<file path="config.mk">
export PLATFORM = ihp-sg13g2
export DESIGN_NAME = slave_bus_arbiter
export DESIGN_NICKNAME = d
export VERILOG_FILES = /design/src/rtl/slave_bus_arbiter.sv
export SDC_FILE = /design/constraint.sdc
export NUM_CORES = 1
export LEC_CHECK = 0
export ABC_AREA = 1
export BUFFER_PORTS_ARGS = -buffer_cell sg13g2_buf_2
export CAP_MARGIN = 5
export CORE_MARGIN = 24
export CORE_UTILIZATION = 35
export CTS_CLUSTER_DIAMETER = 150
export DETAILED_ROUTE_END_ITERATION = 10
export PLACE_DENSITY = 0.63
export SETUP_SLACK_MARGIN = 0.15
export SLEW_MARGIN = 20
export SYNTH_ARGS = -nofsm -noshare
export SYNTH_HDL_FRONTEND = slang
export SYNTH_SLANG_ARGS = --single-unit
</file>
<file path="constraint.sdc">
create_clock -name clk -period 1.55 [get_ports clk]
set_input_delay 0.31 -clock clk [delete_from_list [all_inputs] [get_ports clk]]
set_output_delay 0.31 -clock clk [all_outputs]
set_load 0.02 [all_outputs]
</file>
<file path="src/rtl/slave_bus_arbiter.sv">
// Round-robin arbiter and frame sequencer for the shared 8-bit slave output bus.
// One slave is granted at a time and its whole frame is drained byte by byte
// through the shared sl_data_latch strobe. Each byte is forwarded to a
// ready/valid byte stream with a start-of-frame qualifier.
module slave_bus_arbiter #(
    parameter int NUM_SLAVES      = 4,
    parameter int MAX_FRAME_BYTES = 255
) (
    input  logic                  clk,
    input  logic                  reset,
    input  logic [NUM_SLAVES-1:0] sl_arb_request,
    input  logic [NUM_SLAVES-1:0] slave_enable,
    output logic [NUM_SLAVES-1:0] sl_arb_grant,
    output logic                  sl_data_latch,
    input  logic [7:0]            sl_data,
    output logic [7:0]            out_data,
    output logic                  out_valid,
    output logic                  out_sof,
    input  logic                  out_ready,
    output logic                  frame_abort,
    output logic                  busy
);

    localparam int IDX_W = (NUM_SLAVES > 1) ? $clog2(NUM_SLAVES) : 1;
    localparam logic [NUM_SLAVES-1:0] GNT_ONE = {{(NUM_SLAVES-1){1'b0}}, 1'b1};
    localparam logic [IDX_W-1:0]      LAST_RST = IDX_W'(NUM_SLAVES - 1);
    localparam logic [7:0]            CAP     = 8'(MAX_FRAME_BYTES);

    typedef enum logic [1:0] {
        ST_IDLE    = 2'd0,
        ST_TURN    = 2'd1,
        ST_SAMPLE  = 2'd2,
        ST_PRESENT = 2'd3
    } state_t;

    // Round-robin pick: first candidate strictly after 'last', searching
    // upward with wrap-around. Returns {found, index}.
    function automatic logic [IDX_W:0] rr_pick(
        input logic [NUM_SLAVES-1:0] cand,
        input logic [IDX_W-1:0]      last
    );
        logic             found;
        logic [IDX_W-1:0] sel;
        logic [IDX_W-1:0] idx;
        int               pos;
        found = 1'b0;
        sel   = '0;
        for (int k = 1; k <= NUM_SLAVES; k++) begin
            pos = int'(last) + k;
            if (pos >= NUM_SLAVES) begin
                pos = pos - NUM_SLAVES;
            end else begin
                pos = pos;
            end
            idx = IDX_W'(pos);
            if (!found && cand[idx]) begin
                found = 1'b1;
                sel   = idx;
            end else begin
                found = found;
            end
        end
        return {found, sel};
    endfunction

    // Registered state
    state_t                  state_r;
    logic [NUM_SLAVES-1:0]   grant_r;
    logic                    latch_r;
    logic [7:0]              out_data_r;
    logic                    out_sof_r;
    logic                    out_valid_r;
    logic                    frame_abort_r;
    logic                    busy_r;
    logic [7:0]              byte_cnt_r;
    logic [IDX_W-1:0]        last_idx_r;
    logic [IDX_W-1:0]        gnt_idx_r;
    logic                    sof_pend_r;

    // Next-state values
    state_t                  state_s;
    logic [NUM_SLAVES-1:0]   grant_s;
    logic                    latch_s;
    logic [7:0]              out_data_s;
    logic                    out_sof_s;
    logic                    out_valid_s;
    logic                    frame_abort_s;
    logic                    busy_s;
    logic [7:0]              byte_cnt_s;
    logic [IDX_W-1:0]        last_idx_s;
    logic [IDX_W-1:0]        gnt_idx_s;
    logic                    sof_pend_s;

    // Arbitration helpers
    logic [NUM_SLAVES-1:0]   cand_s;
    logic                    pick_found_s;
    logic [IDX_W-1:0]        pick_sel_s;
    logic                    req_gnt_s;

    assign cand_s                      = sl_arb_request & slave_enable;
    assign {pick_found_s, pick_sel_s}  = rr_pick(cand_s, last_idx_r);
    assign req_gnt_s                   = |(sl_arb_request & grant_r);

    // Next-state and output decode; grant is held for the whole frame
    always_comb begin
        state_s       = state_r;
        grant_s       = grant_r;
        latch_s       = 1'b0;
        out_data_s    = out_data_r;
        out_sof_s     = out_sof_r;
        frame_abort_s = 1'b0;
        byte_cnt_s    = byte_cnt_r;
        last_idx_s    = last_idx_r;
        gnt_idx_s     = gnt_idx_r;
        sof_pend_s    = sof_pend_r;

        case (state_r)
            ST_IDLE: begin
                if (pick_found_s) begin
                    grant_s    = GNT_ONE << pick_sel_s;
                    gnt_idx_s  = pick_sel_s;
                    byte_cnt_s = 8'd0;
                    sof_pend_s = 1'b1;
                    state_s    = ST_TURN;
                end else begin
                    grant_s    = '0;
                end
            end
            ST_TURN: begin
                state_s = ST_SAMPLE;
            end
            ST_SAMPLE: begin
                if (!req_gnt_s) begin
                    // Frame finished normally: release the bus.
                    grant_s    = '0;
                    last_idx_s = gnt_idx_r;
                    state_s    = ST_IDLE;
                end else if (byte_cnt_r < CAP) begin
                    // Capture the head byte and pop it on the following cycle.
                    out_data_s = sl_data;
                    out_sof_s  = sof_pend_r;
                    sof_pend_s = 1'b0;
                    latch_s    = 1'b1;
                    byte_cnt_s = byte_cnt_r + 8'd1;
                    state_s    = ST_PRESENT;
                end else begin
                    // Byte cap reached: force release, leftovers stay in the slave.
                    grant_s       = '0;
                    frame_abort_s = 1'b1;
                    last_idx_s    = gnt_idx_r;
                    state_s       = ST_IDLE;
                end
            end
            ST_PRESENT: begin
                if (out_ready) begin
                    state_s = ST_SAMPLE;
                end else begin
                    state_s = ST_PRESENT;
                end
            end
            default: begin
                grant_s = '0;
                state_s = ST_IDLE;
            end
        endcase

        out_valid_s = (state_s == ST_PRESENT);
        busy_s      = (state_s != ST_IDLE);
    end

    // State and output registers with synchronous reset
    always_ff @(posedge clk) begin
        if (reset) begin
            state_r       <= ST_IDLE;
            grant_r       <= '0;
            latch_r       <= 1'b0;
            out_data_r    <= 8'd0;
            out_sof_r     <= 1'b0;
            out_valid_r   <= 1'b0;
            frame_abort_r <= 1'b0;
            busy_r        <= 1'b0;
            byte_cnt_r    <= 8'd0;
            last_idx_r    <= LAST_RST;
            gnt_idx_r     <= '0;
            sof_pend_r    <= 1'b0;
        end else begin
            state_r       <= state_s;
            grant_r       <= grant_s;
            latch_r       <= latch_s;
            out_data_r    <= out_data_s;
            out_sof_r     <= out_sof_s;
            out_valid_r   <= out_valid_s;
            frame_abort_r <= frame_abort_s;
            busy_r        <= busy_s;
            byte_cnt_r    <= byte_cnt_s;
            last_idx_r    <= last_idx_s;
            gnt_idx_r     <= gnt_idx_s;
            sof_pend_r    <= sof_pend_s;
        end
    end

    assign sl_arb_grant  = grant_r;
    assign sl_data_latch = latch_r;
    assign out_data      = out_data_r;
    assign out_sof       = out_sof_r;
    assign out_valid     = out_valid_r;
    assign frame_abort   = frame_abort_r;
    assign busy          = busy_r;

endmodule

</file>
# Word level (Yosys, flattened, before mapping)
# Index checks and enable logic that the tools add are counted.
# word_totals
regBits	32
in_bits	19
output_inout_bits	17
# classes
n_addsub	9
magnitude_cmp	9
eq_ne	9
shift	1
mux	41
bitwise	4
reduce_logical	16
# ops
operator	count
2-bit 2-to-1 mux	13
8-bit 2-to-1 mux	3
8-bit case mux with 2 select lines	1
1-bit 2-to-1 mux	14
2-bit by 3-bit less-than comparator with 1-bit output, second input constant	4
4-bit 2-to-1 mux	3
3-bit >= comparator, second input constant	3
8-bit by 1-bit adder with 8-bit output, second input constant	1
4-bit AND	2
1-bit binary-select mux with 2-bit select	4
8-bit less-than comparator, second input constant	1
2-bit inequality test, second input constant	4
2-bit case mux with 4 select lines	1
4-bit case mux with 2 select lines	1
2-bit by 1-bit subtractor with 2-bit output, second input constant	4
2-bit by 2-bit adder with 3-bit output, second input constant	2
2-bit == test, second input constant	3
2-bit AND reduction	3
2-bit by 3-bit adder with 4-bit output, second input constant	1
4-bit by 3-bit >= comparator with 1-bit output, second input constant	1
4-bit AND reduction	1
2-bit nonzero test	2
4-bit OR reduction	1
1-bit by 2-bit left shift with 4-bit output, first input constant	1
10 further kinds	15

# Logic depth before layout (Yosys ltp)
# Gate-level depths: netlist of the first run.
# logic_depth
word_depth	18
ltp_mapped	11
ltp_nobuf	11

# Worst setup path before layout of the first run
# Ideal clock, no wire load.
# synth_timing
path_kind	input to register
start	input port slave_enable[3]
end	register byte_cnt_r[2]
arrival_time_ns	0.990
required_time_ns	1.434
path_slack_ns	0.444
path_stages	10
path_buffers	0
cell_sequence	nand3_1 nand2_1 nor2_1 nand2_1 nand2_1 nor2_1 nor2_2 inv_1 a21oi_1 and2_1
# synth_via
elab_chain_cells	15
# synth_rtl
element	line	rtl
start, declared	12	input logic [NUM_SLAVES-1:0] slave_enable,
4-bit AND *	100	assign cand_s = sl_arb_request & slave_enable;
1-bit binary-select mux with 2-bit select	56	if (!found && cand[idx]) begin
1-bit 2-to-1 mux (not written as such)	56	
1-bit 2-to-1 mux	56	
1-bit zero test	56	
1-bit logical AND	56	
1-bit 2-to-1 mux	56	
1-bit zero test	56	
1-bit logical AND	56	
1-bit 2-to-1 mux	56	
1-bit zero test	56	
1-bit logical AND	56	
1-bit 2-to-1 mux *	56	
2-bit inequality test (no line) *	--	
4-bit AND reduction (no line) *	--	
end signal, assigned	195	byte_cnt_r <= byte_cnt_s;
end, declared	75	logic [7:0] byte_cnt_r;
# Mark *: on every way between the ends. The rest lies on a longest branch, timed or not. The select of a mux whose other input is x is not followed.
# A chain may end at the register's enable or synchronous reset.

# Worst setup path after layout of the first run
# layout_timing
start	register byte_cnt_r[0]
end	register out_data_r[7] (netlist: out_data[7])
# layout_via
elab_chain_cells	2
# layout_rtl
element	line	rtl
8-bit less-than comparator	138	end else if (byte_cnt_r < CAP) begin
3-bit AND reduction (no line)	--	
end signal, assigned	190	out_data_r <= out_data_s;
end, declared	70	logic [7:0] out_data_r;
# No other way between the ends.

==> flow_summary.toml, run 1 <==
[clocking]
cts_tree = "done"
root_buffer = "sg13g2_buf_4"
worstSkewPairLatency_ns = 0.22
cts-root-to-sink-buffers = 2
clock_tree.htree_level_count = 3
cts.clk_slew.worst_paths_ns = 0.04
clock-sinks = 32
cts_hold_repair.buffers = 0
cts_inserted_buffers = 9

[setup_path]
cpPeakStageDelay_ns = 0.22
r2r_start = "byte_cnt_r[0]"
crit_chain = "nand2_2, nor3_2, nand4_1, buf_4, nand3_1, buf_2, buf_2, o21ai_1, a21oi_1"
critPathMaxFanout = 7
data_required_time_of_the_worst_path_ns = 1.64
timing.critical_path.from = "byte_cnt_r[0]"
crit_path_start_kind = "flip-flop"
cp_slowest_cell = "sg13g2_dfrbpq_1"
cp-end-kind = "flip-flop"
cp_data_arrival_time_ns = 1.34
path_class = "reg -> reg"
worst_path_most_repeated_cell = "sg13g2_buf_2"

[finish]
antenna_cells_inserted = 0
fillCellCount = 545
layout.core_utilization_pct = 45.1
most_common_library_cell_in_the_layout_ignoring_fill_and_taps = "sg13g2_nand2_1"
areaGrowthSynthToFinish_pct = 23.1
layout.nets = 329
layout.cells.most_common_list = "sg13g2_nand2_1 (65), sg13g2_buf_2 (37), sg13g2_tiehi (32)"
drive_above_1_share_pct = 21.1

[power]
power_per_cell_area_nw_per_um2 = 516
cellLeakagePower_uw = 0.306
vdd_ir_drop_max_mv = 6.88
total_power_uw = 1990

[sta]
setup_tns_ns = 0
post-route-min-period_ns = 1.25
max_fanout_violation_count = 0
unrepaired_setup_endpoints_after_global_routing = "no"
fin_worst_skew_ns = 0.00594
timing.final.hold_violations = 0
timing.max_slew.rel_slack_pct = 91.8
peak_clock_frequency_supported_by_timing_mhz = 803
drv_slew = 0
finalCritPeriodShare_pct = 80.3
timing_worst_slew_pin_value_ns = 0.206
whs_ns = 0.267
setup-violations-final = 0

[routing]
vias_per_cell = 5.00
final_routed_wire_length_divided_by_cell_count_um = 18.6
wl_metal2_um = 3410
drc_errors = 0
vias = 1541
drt.antenna.violating_nets = 0
routed_wirelength_um = 5740
violation_count_after_the_first_detailed_route_iteration = 70
route.metal3.wl_um = 2300
metal4_length_um = 27
top_layer = "Metal4"
firstDrtPassIters = 4

[global_route]
grt_antenna_before_repair = 0
grtUsageTotal_pct = 4.11
global_route_wire_length_before_repair_um = 9200
grt_pass1_vias = 1578
globalRouteOverflowTotal = 0
grt_start_max_net_pins = 9

[yosys]
yosys.cell_types.count = 21
synth_area_per_cell_um2 = 13.8
yosys_warnings = 1
syn-instance-count = 228
synth_seq_cells = 32
ys_seq_area_share_pct = 49.9
synth.cell_area_um2 = 3140

[placed_design]
post-dp-hpwl_um = 4740
buffer_ports.inserted = 35
finalWeightedCongestion = 0.441

[min_path]
timing.hold.worst.start = "reset"
min_path_type = "in -> reg"

[die]
well_tap_count = 0
die_h_um = 143
std_cell_rows = 24
io_pins = 36
die_w_um = 143
start_util_pct = 36.6
dieArea_um2 = 20400
fp.coreArea_um2 = 8580

[run_status]
run_status = "completed"

[flow_run]
maxCapViolCount = 0
## metal layers
layer,global-route usage [%],up-vias
Metal1,-,882
Metal4,0,0
Metal2,10.9,651
Metal3,6.12,8
Metal5,0,-
## repair_timing
item / 4_1_cts / 5_1_grt
setup buffers: 0 / 1
setup endpoints to repair: 0 / 16
endpoints found under the hold margin: 0 / 0
resized for setup: 0 / 4
## path summary, 6_finish.rpt
kind / endpoint / slack, ns / depth (start not counted)
max: out_data[7] / 0.30 / 9
min: state_r[0] / 0.27 / 2
max reg2reg: out_data[7] / 0.30 / 9
min reg2reg: out_data[1] / 0.29 / 2
## cells in the mapped netlist
master            n  area share (%)
sg13g2_buf_2      2            0.58
sg13g2_inv_1     27             4.7
sg13g2_buf_1      3            0.69
sg13g2_nor2_1    20             4.6
sg13g2_nand4_1    3             1.0
sg13g2_nand2b_2   3             1.4
sg13g2_and2_1     1            0.29
sg13g2_tiehi      1            0.23
sg13g2_nor2b_1    2            0.58
sg13g2_buf_4      1            0.46
sg13g2_o21ai_1   14             4.0
sg13g2_nand3_1   17             4.9
sg13g2_nand2_1   66              15
sg13g2_inv_2      3            0.69
sg13g2_nand2_2    3             1.0
sg13g2_xnor2_1    1            0.46
sg13g2_nand3b_1   1            0.40
sg13g2_nor2_2     3             1.0
sg13g2_nor3_2     2             1.0
sg13g2_a21oi_1   23             6.6
sg13g2_dfrbpq_1  32              50
## registers in the layout (all words and copies together), names as in the netlist
register and flops:
byte_cnt_r 8, out_data 8, sl_arb_grant 4, gnt_idx_r 2, last_idx_r 2, state_r 2
busy 1, frame_abort 1, out_sof 1, out_valid 1, sl_data_latch 1, sof_pend_r 1
## layout make-up
| class | count | area, um^2 | area share (%) |
|---|---|---|---|
| inverter | 30 | 171 | 4.41 |
| tie | 32 | 232 | 6.01 |
| multi-input combinational | 159 | 1350 | 34.8 |
| timing repair buffer | 46 | 415 | 10.8 |
| clock buffer | 9 | 131 | 3.38 |
| sequential | 32 | 1570 | 40.6 |
## worst max-delay path, delay by kind of cell, from the launching register on
kind,cells,cell delay [ns]
simple gates,4,0.40
buf+inv,3,0.37
flops,1,0.22
compound gates,2,0.13
## cell families after synthesis
logic type	synth area share, %
buf+inv	7.11
simple gates	31.6
compound gates	10.7
flops	49.9
other cells	0.231
xor+xnor	0.462
## metrics by stage
stage | worst slack, ns | std cells | instance area, um^2
finish | 0.305 | 308 | 3860
global route | 0.150 | 308 | 3860
CTS | 0.210 | 307 | 3840
detailed placement | 0.153 | 298 | 3710
global placement | 0.170 | 298 | 3710
floorplan | 0.444 | 259 | 3370
## where the power goes
part,switching [uW],internal [uW]
logic,221,124
registers,35.3,1210
clock network,190,212
total,446,1550
(Power assumes the default switching activity.)
==> run 2: changes to the inputs <==
--- a/config.mk
+++ b/config.mk
@@ -12,7 +12,7 @@
 export CORE_UTILIZATION = 35
 export CTS_CLUSTER_DIAMETER = 150
 export DETAILED_ROUTE_END_ITERATION = 10
-export PLACE_DENSITY = 0.63
+export PLACE_DENSITY = 0.65
 export SETUP_SLACK_MARGIN = 0.15
 export SLEW_MARGIN = 20
 export SYNTH_ARGS = -nofsm -noshare
==> constraint.sdc (replaced) <==
create_clock -name clk -period 1.1 [get_ports clk]
set_input_delay 0.22 -clock clk [delete_from_list [all_inputs] [get_ports clk]]
set_output_delay 0.22 -clock clk [all_outputs]
set_load 0.02 [all_outputs]
==> run 2 against run 1 <==
The run now ends with setup timing unresolved. Clock power is 56% higher. Largest cell class unchanged. Count of clock-buffer cells in the layout up 6. Sequential cell count is the same. Register-to-register slack worse by 0.36 ns. Combinational power up 100%. Hold slack lost 0.075 ns. Power grew 54%. Final area up 17%. Largest power group unchanged.
==> flow_summary.toml, run 2 (same netlist as run 1, synthesis figures left out) <==
[die]
die_w_um = 143
fp.coreArea_um2 = 8580
dieArea_um2 = 20400
die_h_um = 143
io_pins = 36
well_tap_count = 0
start_util_pct = 36.6
std_cell_rows = 24

[finish]
antenna_cells_inserted = 0
drive_above_1_share_pct = 31.6
layout.nets = 376
layout.core_utilization_pct = 52.5
most_common_library_cell_in_the_layout_ignoring_fill_and_taps = "sg13g2_nand2_1"
areaGrowthSynthToFinish_pct = 43.5
fin_cells = 361
layout.cells.most_common_list = "sg13g2_nand2_1 (50), sg13g2_buf_1 (47), sg13g2_buf_2 (44)"

[placed_design]
placedCellCount = 328
post-dp-hpwl_um = 5040
finalWeightedCongestion = 0.450
detailedPlace.worstSlack_ns = -0.108
buffer_ports.inserted = 35

[global_route]
grt_pass1_vias = 1787
grt_antenna_before_repair = 0
grt_start_max_net_pins = 9
grtUsageTotal_pct = 4.48
globalRouteOverflowTotal = 0
global_route_wire_length_before_repair_um = 10200

[power]
cellLeakagePower_uw = 0.271
vdd_ir_drop_max_mv = 7.07
power_per_cell_area_nw_per_um2 = 683

[setup_path]
worstPathBufferInverterCount = 2
worst_path_most_repeated_cell = "sg13g2_nand2_1"
crit_chain = "buf_8, xnor2_1, buf_1, nand2_1, nand2_1, nand2_2, nor2_2, nand2_2, nor2_2, nand3_1, nand2_1"
critPathMaxFanout = 6
cpPeakStageDelay_ns = 0.23
path_class = "reg -> reg"
crit_path_start_kind = "flip-flop"
cp_slowest_cell = "sg13g2_dfrbpq_2"
cp_data_arrival_time_ns = 1.25
data_required_time_of_the_worst_path_ns = 1.20
cp-end-kind = "flip-flop"
cp_top_family = "simple AND/OR/NAND/NOR gates"

[sta]
finalCritPeriodShare_pct = 105
unrepaired_setup_endpoints_after_global_routing = "yes"
drv_slew = 0
timing.final.hold_violations = 0
setup-violations-final = 24
max_fanout_violation_count = 0
whs_ns = 0.192
peak_clock_frequency_supported_by_timing_mhz = 868
post-route-min-period_ns = 1.15
setup_tns_ns = -0.715
postLayoutSetupSlackWorst_ns = -0.0521
timing.max_slew.rel_slack_pct = 92.7
timing_worst_slew_pin_value_ns = 0.182
fin_worst_skew_ns = 0.00380

[run_status]
violations_in_the_final_reports = "setup timing"
run_status = "complete, but fails checks"

[routing]
route.metal3.wl_um = 2350
violation_count_after_the_first_detailed_route_iteration = 69
firstDrtPassIters = 4
routed_wirelength_um = 6280
vias = 1682
metal4_length_um = 69
wl_metal2_um = 3860
vias_per_cell = 4.66
drt.antenna.violating_nets = 0
drc_errors = 0
final_routed_wire_length_divided_by_cell_count_um = 17.4

[clocking]
worstSkewPairLatency_ns = 0.22
cts_hold_repair.buffers = 0
root_buffer = "sg13g2_buf_4"
clock-sinks = 32
cts.clk_slew.worst_paths_ns = 0.04
cts-root-to-sink-buffers = 2
cts_inserted_buffers = 9
clock_tree.htree_level_count = 3
cts_tree = "done"

[flow_run]
maxCapViolCount = 0

[min_path]
min_path_type = "in -> reg"
[run 2: cell type report]
class | count | area (um^2)
Fill cell | 538 | 4070
Sequential cell | 32 | 1570
Multi-Input combinational cell | 159 | 1480
Timing Repair Buffer | 93 | 867
Tie cell | 32 | 232
Inverter | 30 | 183
Clock buffer | 15 | 174
[run 2: path summary, 6_finish.rpt]
check / slack [ns] / from / cells after the start / end
setup / recovery: -0.05 / last_idx_r[0] / 11 / sl_arb_grant[0]
setup reg to reg: -0.05 / last_idx_r[0] / 11 / sl_arb_grant[0]
hold reg to reg: 0.28 / out_data[7] / 2 / out_data[7]
hold / removal: 0.19 / reset / 2 / out_valid
[run 2: timing repair]
item / CTS / global route
setup buffers: 11 / 7
cloned: 0 / 0
pin swaps: 5 / 11
setup endpoints to repair: 31 / 32
gates resized for setup: 24 / 19
[run 2: report_power, final]
part           total [uW]  switching [uW]  internal, uW
clock network         629             269           360
registers            1760            48.8          1710
logic                 690             391           300
[run 2: metal layers]
| layer | part of all wire [%] | global-route usage [%] | vias up |
|---|---|---|---|
| Metal2 | 61 | 11.8 | 689 |
| Metal1 | - | - | 983 |
| Metal4 | 1.1 | 0 | 0 |
| Metal3 | 37 | 6.72 | 10 |
| Metal5 | 0 | 0 | - |
[run 2: worst reg2reg max path, stage delays in order (launching register included)]
cell and delay, ns:
sg13g2_dfrbpq_2 0.23, sg13g2_buf_8 0.10, sg13g2_xnor2_1 0.12, sg13g2_buf_1 0.11
sg13g2_nand2_1 0.06, sg13g2_nand2_1 0.05, sg13g2_nand2_2 0.05, sg13g2_nor2_2 0.09
sg13g2_nand2_2 0.06, sg13g2_nor2_2 0.08, sg13g2_nand3_1 0.07, sg13g2_nand2_1 0.04
[run 2: stage by stage]
step | total power [uW] | area, um^2
6_report | 3080 | 4510
5_1_grt | 3240 | 4510
4_1_cts | 3040 | 4360
3_5_place_dp | 2370 | 4020
3_3_place_gp | 2360 | 4020
2_1_floorplan | 2110 | 3400
==> run 3: changes to the inputs <==
--- a/config.mk
+++ b/config.mk
@@ -9,10 +9,10 @@
 export BUFFER_PORTS_ARGS = -buffer_cell sg13g2_buf_2
 export CAP_MARGIN = 5
 export CORE_MARGIN = 24
-export CORE_UTILIZATION = 35
+export CORE_UTILIZATION = 43
 export CTS_CLUSTER_DIAMETER = 150
 export DETAILED_ROUTE_END_ITERATION = 10
-export PLACE_DENSITY = 0.65
+export PLACE_DENSITY = 0.76
 export SETUP_SLACK_MARGIN = 0.15
 export SLEW_MARGIN = 20
 export SYNTH_ARGS = -nofsm -noshare
==> run 3 against run 2 <==
Clock power is 3% higher. Critical endpoint is now byte_cnt_r[2]. Setup slack got worse by 0.0034 ns. The flow still finishes with violations (setup timing). Sequential share of layout area rose by 0.58 points. Die area fell by 13%. Global-route usage grew 0.41 points. Power hardly changed. Highest routed layer unchanged. Maximum frequency fell by 0.29%. Count of clock-buffer cells in the layout did not move. Final area is 1.4% lower. Utilization is 13 points higher. Sequential cell count stayed put.
==> flow_summary.toml, run 3 (same netlist as run 1, synthesis figures left out) <==
[run_status]
run_status = "complete, but fails checks"
violations_in_the_final_reports = "setup timing"

[die]
io_pins = 36
dieArea_um2 = 17800
std_cell_rows = 21
fp.coreArea_um2 = 6780
die_w_um = 133
start_util_pct = 46.3
well_tap_count = 0
die_h_um = 133

[routing]
vias = 1669
violation_count_after_the_first_detailed_route_iteration = 101
drt.antenna.violating_nets = 0
firstDrtPassIters = 4
vias_per_cell = 4.66
final_routed_wire_length_divided_by_cell_count_um = 17.1
drc_errors = 0
routed_wirelength_um = 6130

[global_route]
grt_antenna_before_repair = 0
grtUsagemetal2_pct = 13.3
metal4_track_utilization_from_global_routing_pct = 0
global_route_wire_length_before_repair_um = 9710
grtUsageTotal_pct = 4.89
globalRoute.busiestLayer = "Metal2"
grt_pass1_vias = 1674
grt_start_max_net_pins = 9
globalRouteOverflowTotal = 0
global_route.usage.metal3_pct = 7.02

[finish]
antenna_cells_inserted = 0
most_common_library_cell_in_the_layout_ignoring_fill_and_taps = "sg13g2_nand2_1"
areaGrowthSynthToFinish_pct = 41.5
layout.cells.most_common_list = "sg13g2_nand2_1 (49), sg13g2_buf_1 (47), sg13g2_buf_2 (45)"
drive_above_1_share_pct = 32.4
layout.nets = 373
layout.core_utilization_pct = 65.5

[sta]
finalCritPeriodShare_pct = 105
timing_worst_slew_pin_value_ns = 0.204
post-route-min-period_ns = 1.16
fin_worst_skew_ns = 0.00516
timing.final.hold_violations = 0
unrepaired_setup_endpoints_after_global_routing = "yes"
postLayoutSetupSlackWorst_ns = -0.0555
max_fanout_violation_count = 0
peak_clock_frequency_supported_by_timing_mhz = 865
setup-violations-final = 19
timing.max_slew.rel_slack_pct = 91.9
whs_ns = 0.197
setup_tns_ns = -0.467
drv_slew = 0

[setup_path]
path_class = "reg -> reg"
crit_cells = 9
critPathMaxFanout = 8
reg2reg_depth = 9
cp_data_arrival_time_ns = 1.26
crit_path_start_kind = "flip-flop"
crit_chain = "nand2_2, nor3_2, nand4_1, nand3_1, nand2_2, buf_8, nand2b_2, nand2_1, and2_1"
cp_top_family = "simple AND/OR/NAND/NOR gates"
worstPathBufferInverterCount = 1
worst_path_most_repeated_cell = "sg13g2_nand2_2"
cp_slowest_cell = "sg13g2_dfrbpq_2"
data_required_time_of_the_worst_path_ns = 1.20
cp-end-kind = "flip-flop"
cpPeakStageDelay_ns = 0.19

[clocking]
root_buffer = "sg13g2_buf_4"
cts.clk_slew.worst_paths_ns = 0.04
cts_tree = "done"
cts-root-to-sink-buffers = 2
cts_inserted_buffers = 9
clock_tree.htree_level_count = 3
clock-sinks = 32
worstSkewPairLatency_ns = 0.22

[power]
power_per_cell_area_nw_per_um2 = 692
cellLeakagePower_uw = 0.171
power.share.combinational_pct = 22.1
p_int_uw = 2350
pwr-share-seq_pct = 56.9
netSwitchingPower_uw = 720
power.clock.fraction_pct = 21.0
power_switching_share_pct = 23.4
total_power_uw = 3070
vdd_ir_drop_max_mv = 7.67

[placed_design]
post-dp-hpwl_um = 4730
finalWeightedCongestion = 0.481
buffer_ports.inserted = 35

[min_path]
min_path_type = "in -> reg"
worst_hold_path.num_cells = 2

[flow_run]
maxCapViolCount = 0
## run 3: cell count changes in the layout (fill, tap and decap cells not counted), moves of 2 or more
cell,change
sg13g2_nor2b_1,-2
sg13g2_dfrbpq_1,-2
sg13g2_nor2b_2,+2
sg13g2_buf_8,-3
sg13g2_dfrbpq_2,+2
## run 3: through the flow
step	instance area (um^2)	std cells	worst slack, ns
finish	4440	358	-0.0555
global route	4440	358	-0.167
CTS	4330	354	-0.0357
detailed placement	3990	328	-0.114
global placement	3990	328	-0.0831
floorplan	3400	259	0.0188
## run 3: what timing repair did
item                                    4_1_cts  5_1_grt
resized for setup                            23       23
hold buffers                                  0        0
endpoints found under the setup margin       31       32
pin swaps                                    14       10
setup buffers                                11        4
## run 3: power groups by stage
stage | clock [uW] | combinational, uW | sequential [uW]
2_1_floorplan | 0 | 312 | 1790
3_3_place_gp | 0 | 575 | 1770
6_report | 645 | 679 | 1750
5_1_grt | 724 | 754 | 1760
3_5_place_dp | 0 | 584 | 1770
4_1_cts | 667 | 636 | 1750
## run 3: worst reg2reg max path, stage delays in order (launching register included)
cell	delay (ns)
sg13g2_dfrbpq_2	0.19
sg13g2_nand2_2	0.06
sg13g2_nor3_2	0.09
sg13g2_nand4_1	0.17
sg13g2_nand3_1	0.15
sg13g2_nand2_2	0.11
sg13g2_buf_8	0.11
sg13g2_nand2b_2	0.04
sg13g2_nand2_1	0.05
sg13g2_and2_1	0.08
## run 3: worst paths after layout
check	startpoint	endpoint	slack (ns)
worst min register to register	out_data[7]	out_data[7]	0.29
worst max-delay path	byte_cnt_r[1]	byte_cnt_r[2]	-0.06
worst max register to register	byte_cnt_r[1]	byte_cnt_r[2]	-0.06
worst min-delay path	reset	sl_data_latch	0.20
## run 3: routing by layer
layer   up-vias  part of all wire [%]  wire length [um]
Metal1      974                     -                 -
Metal2      672                    61              3740
Metal3       23                    38              2310
Metal4        0                   1.4                84
Metal5        -                     0                 0
## run 3: final cells by class
cell class	count	area, um^2
Multi-Input combinational cell	159	1490
Inverter	30	183
Fill cell	356	2340
Clock buffer	15	174
Sequential cell	32	1570
Timing Repair Buffer	90	791
Tie cell	32	232
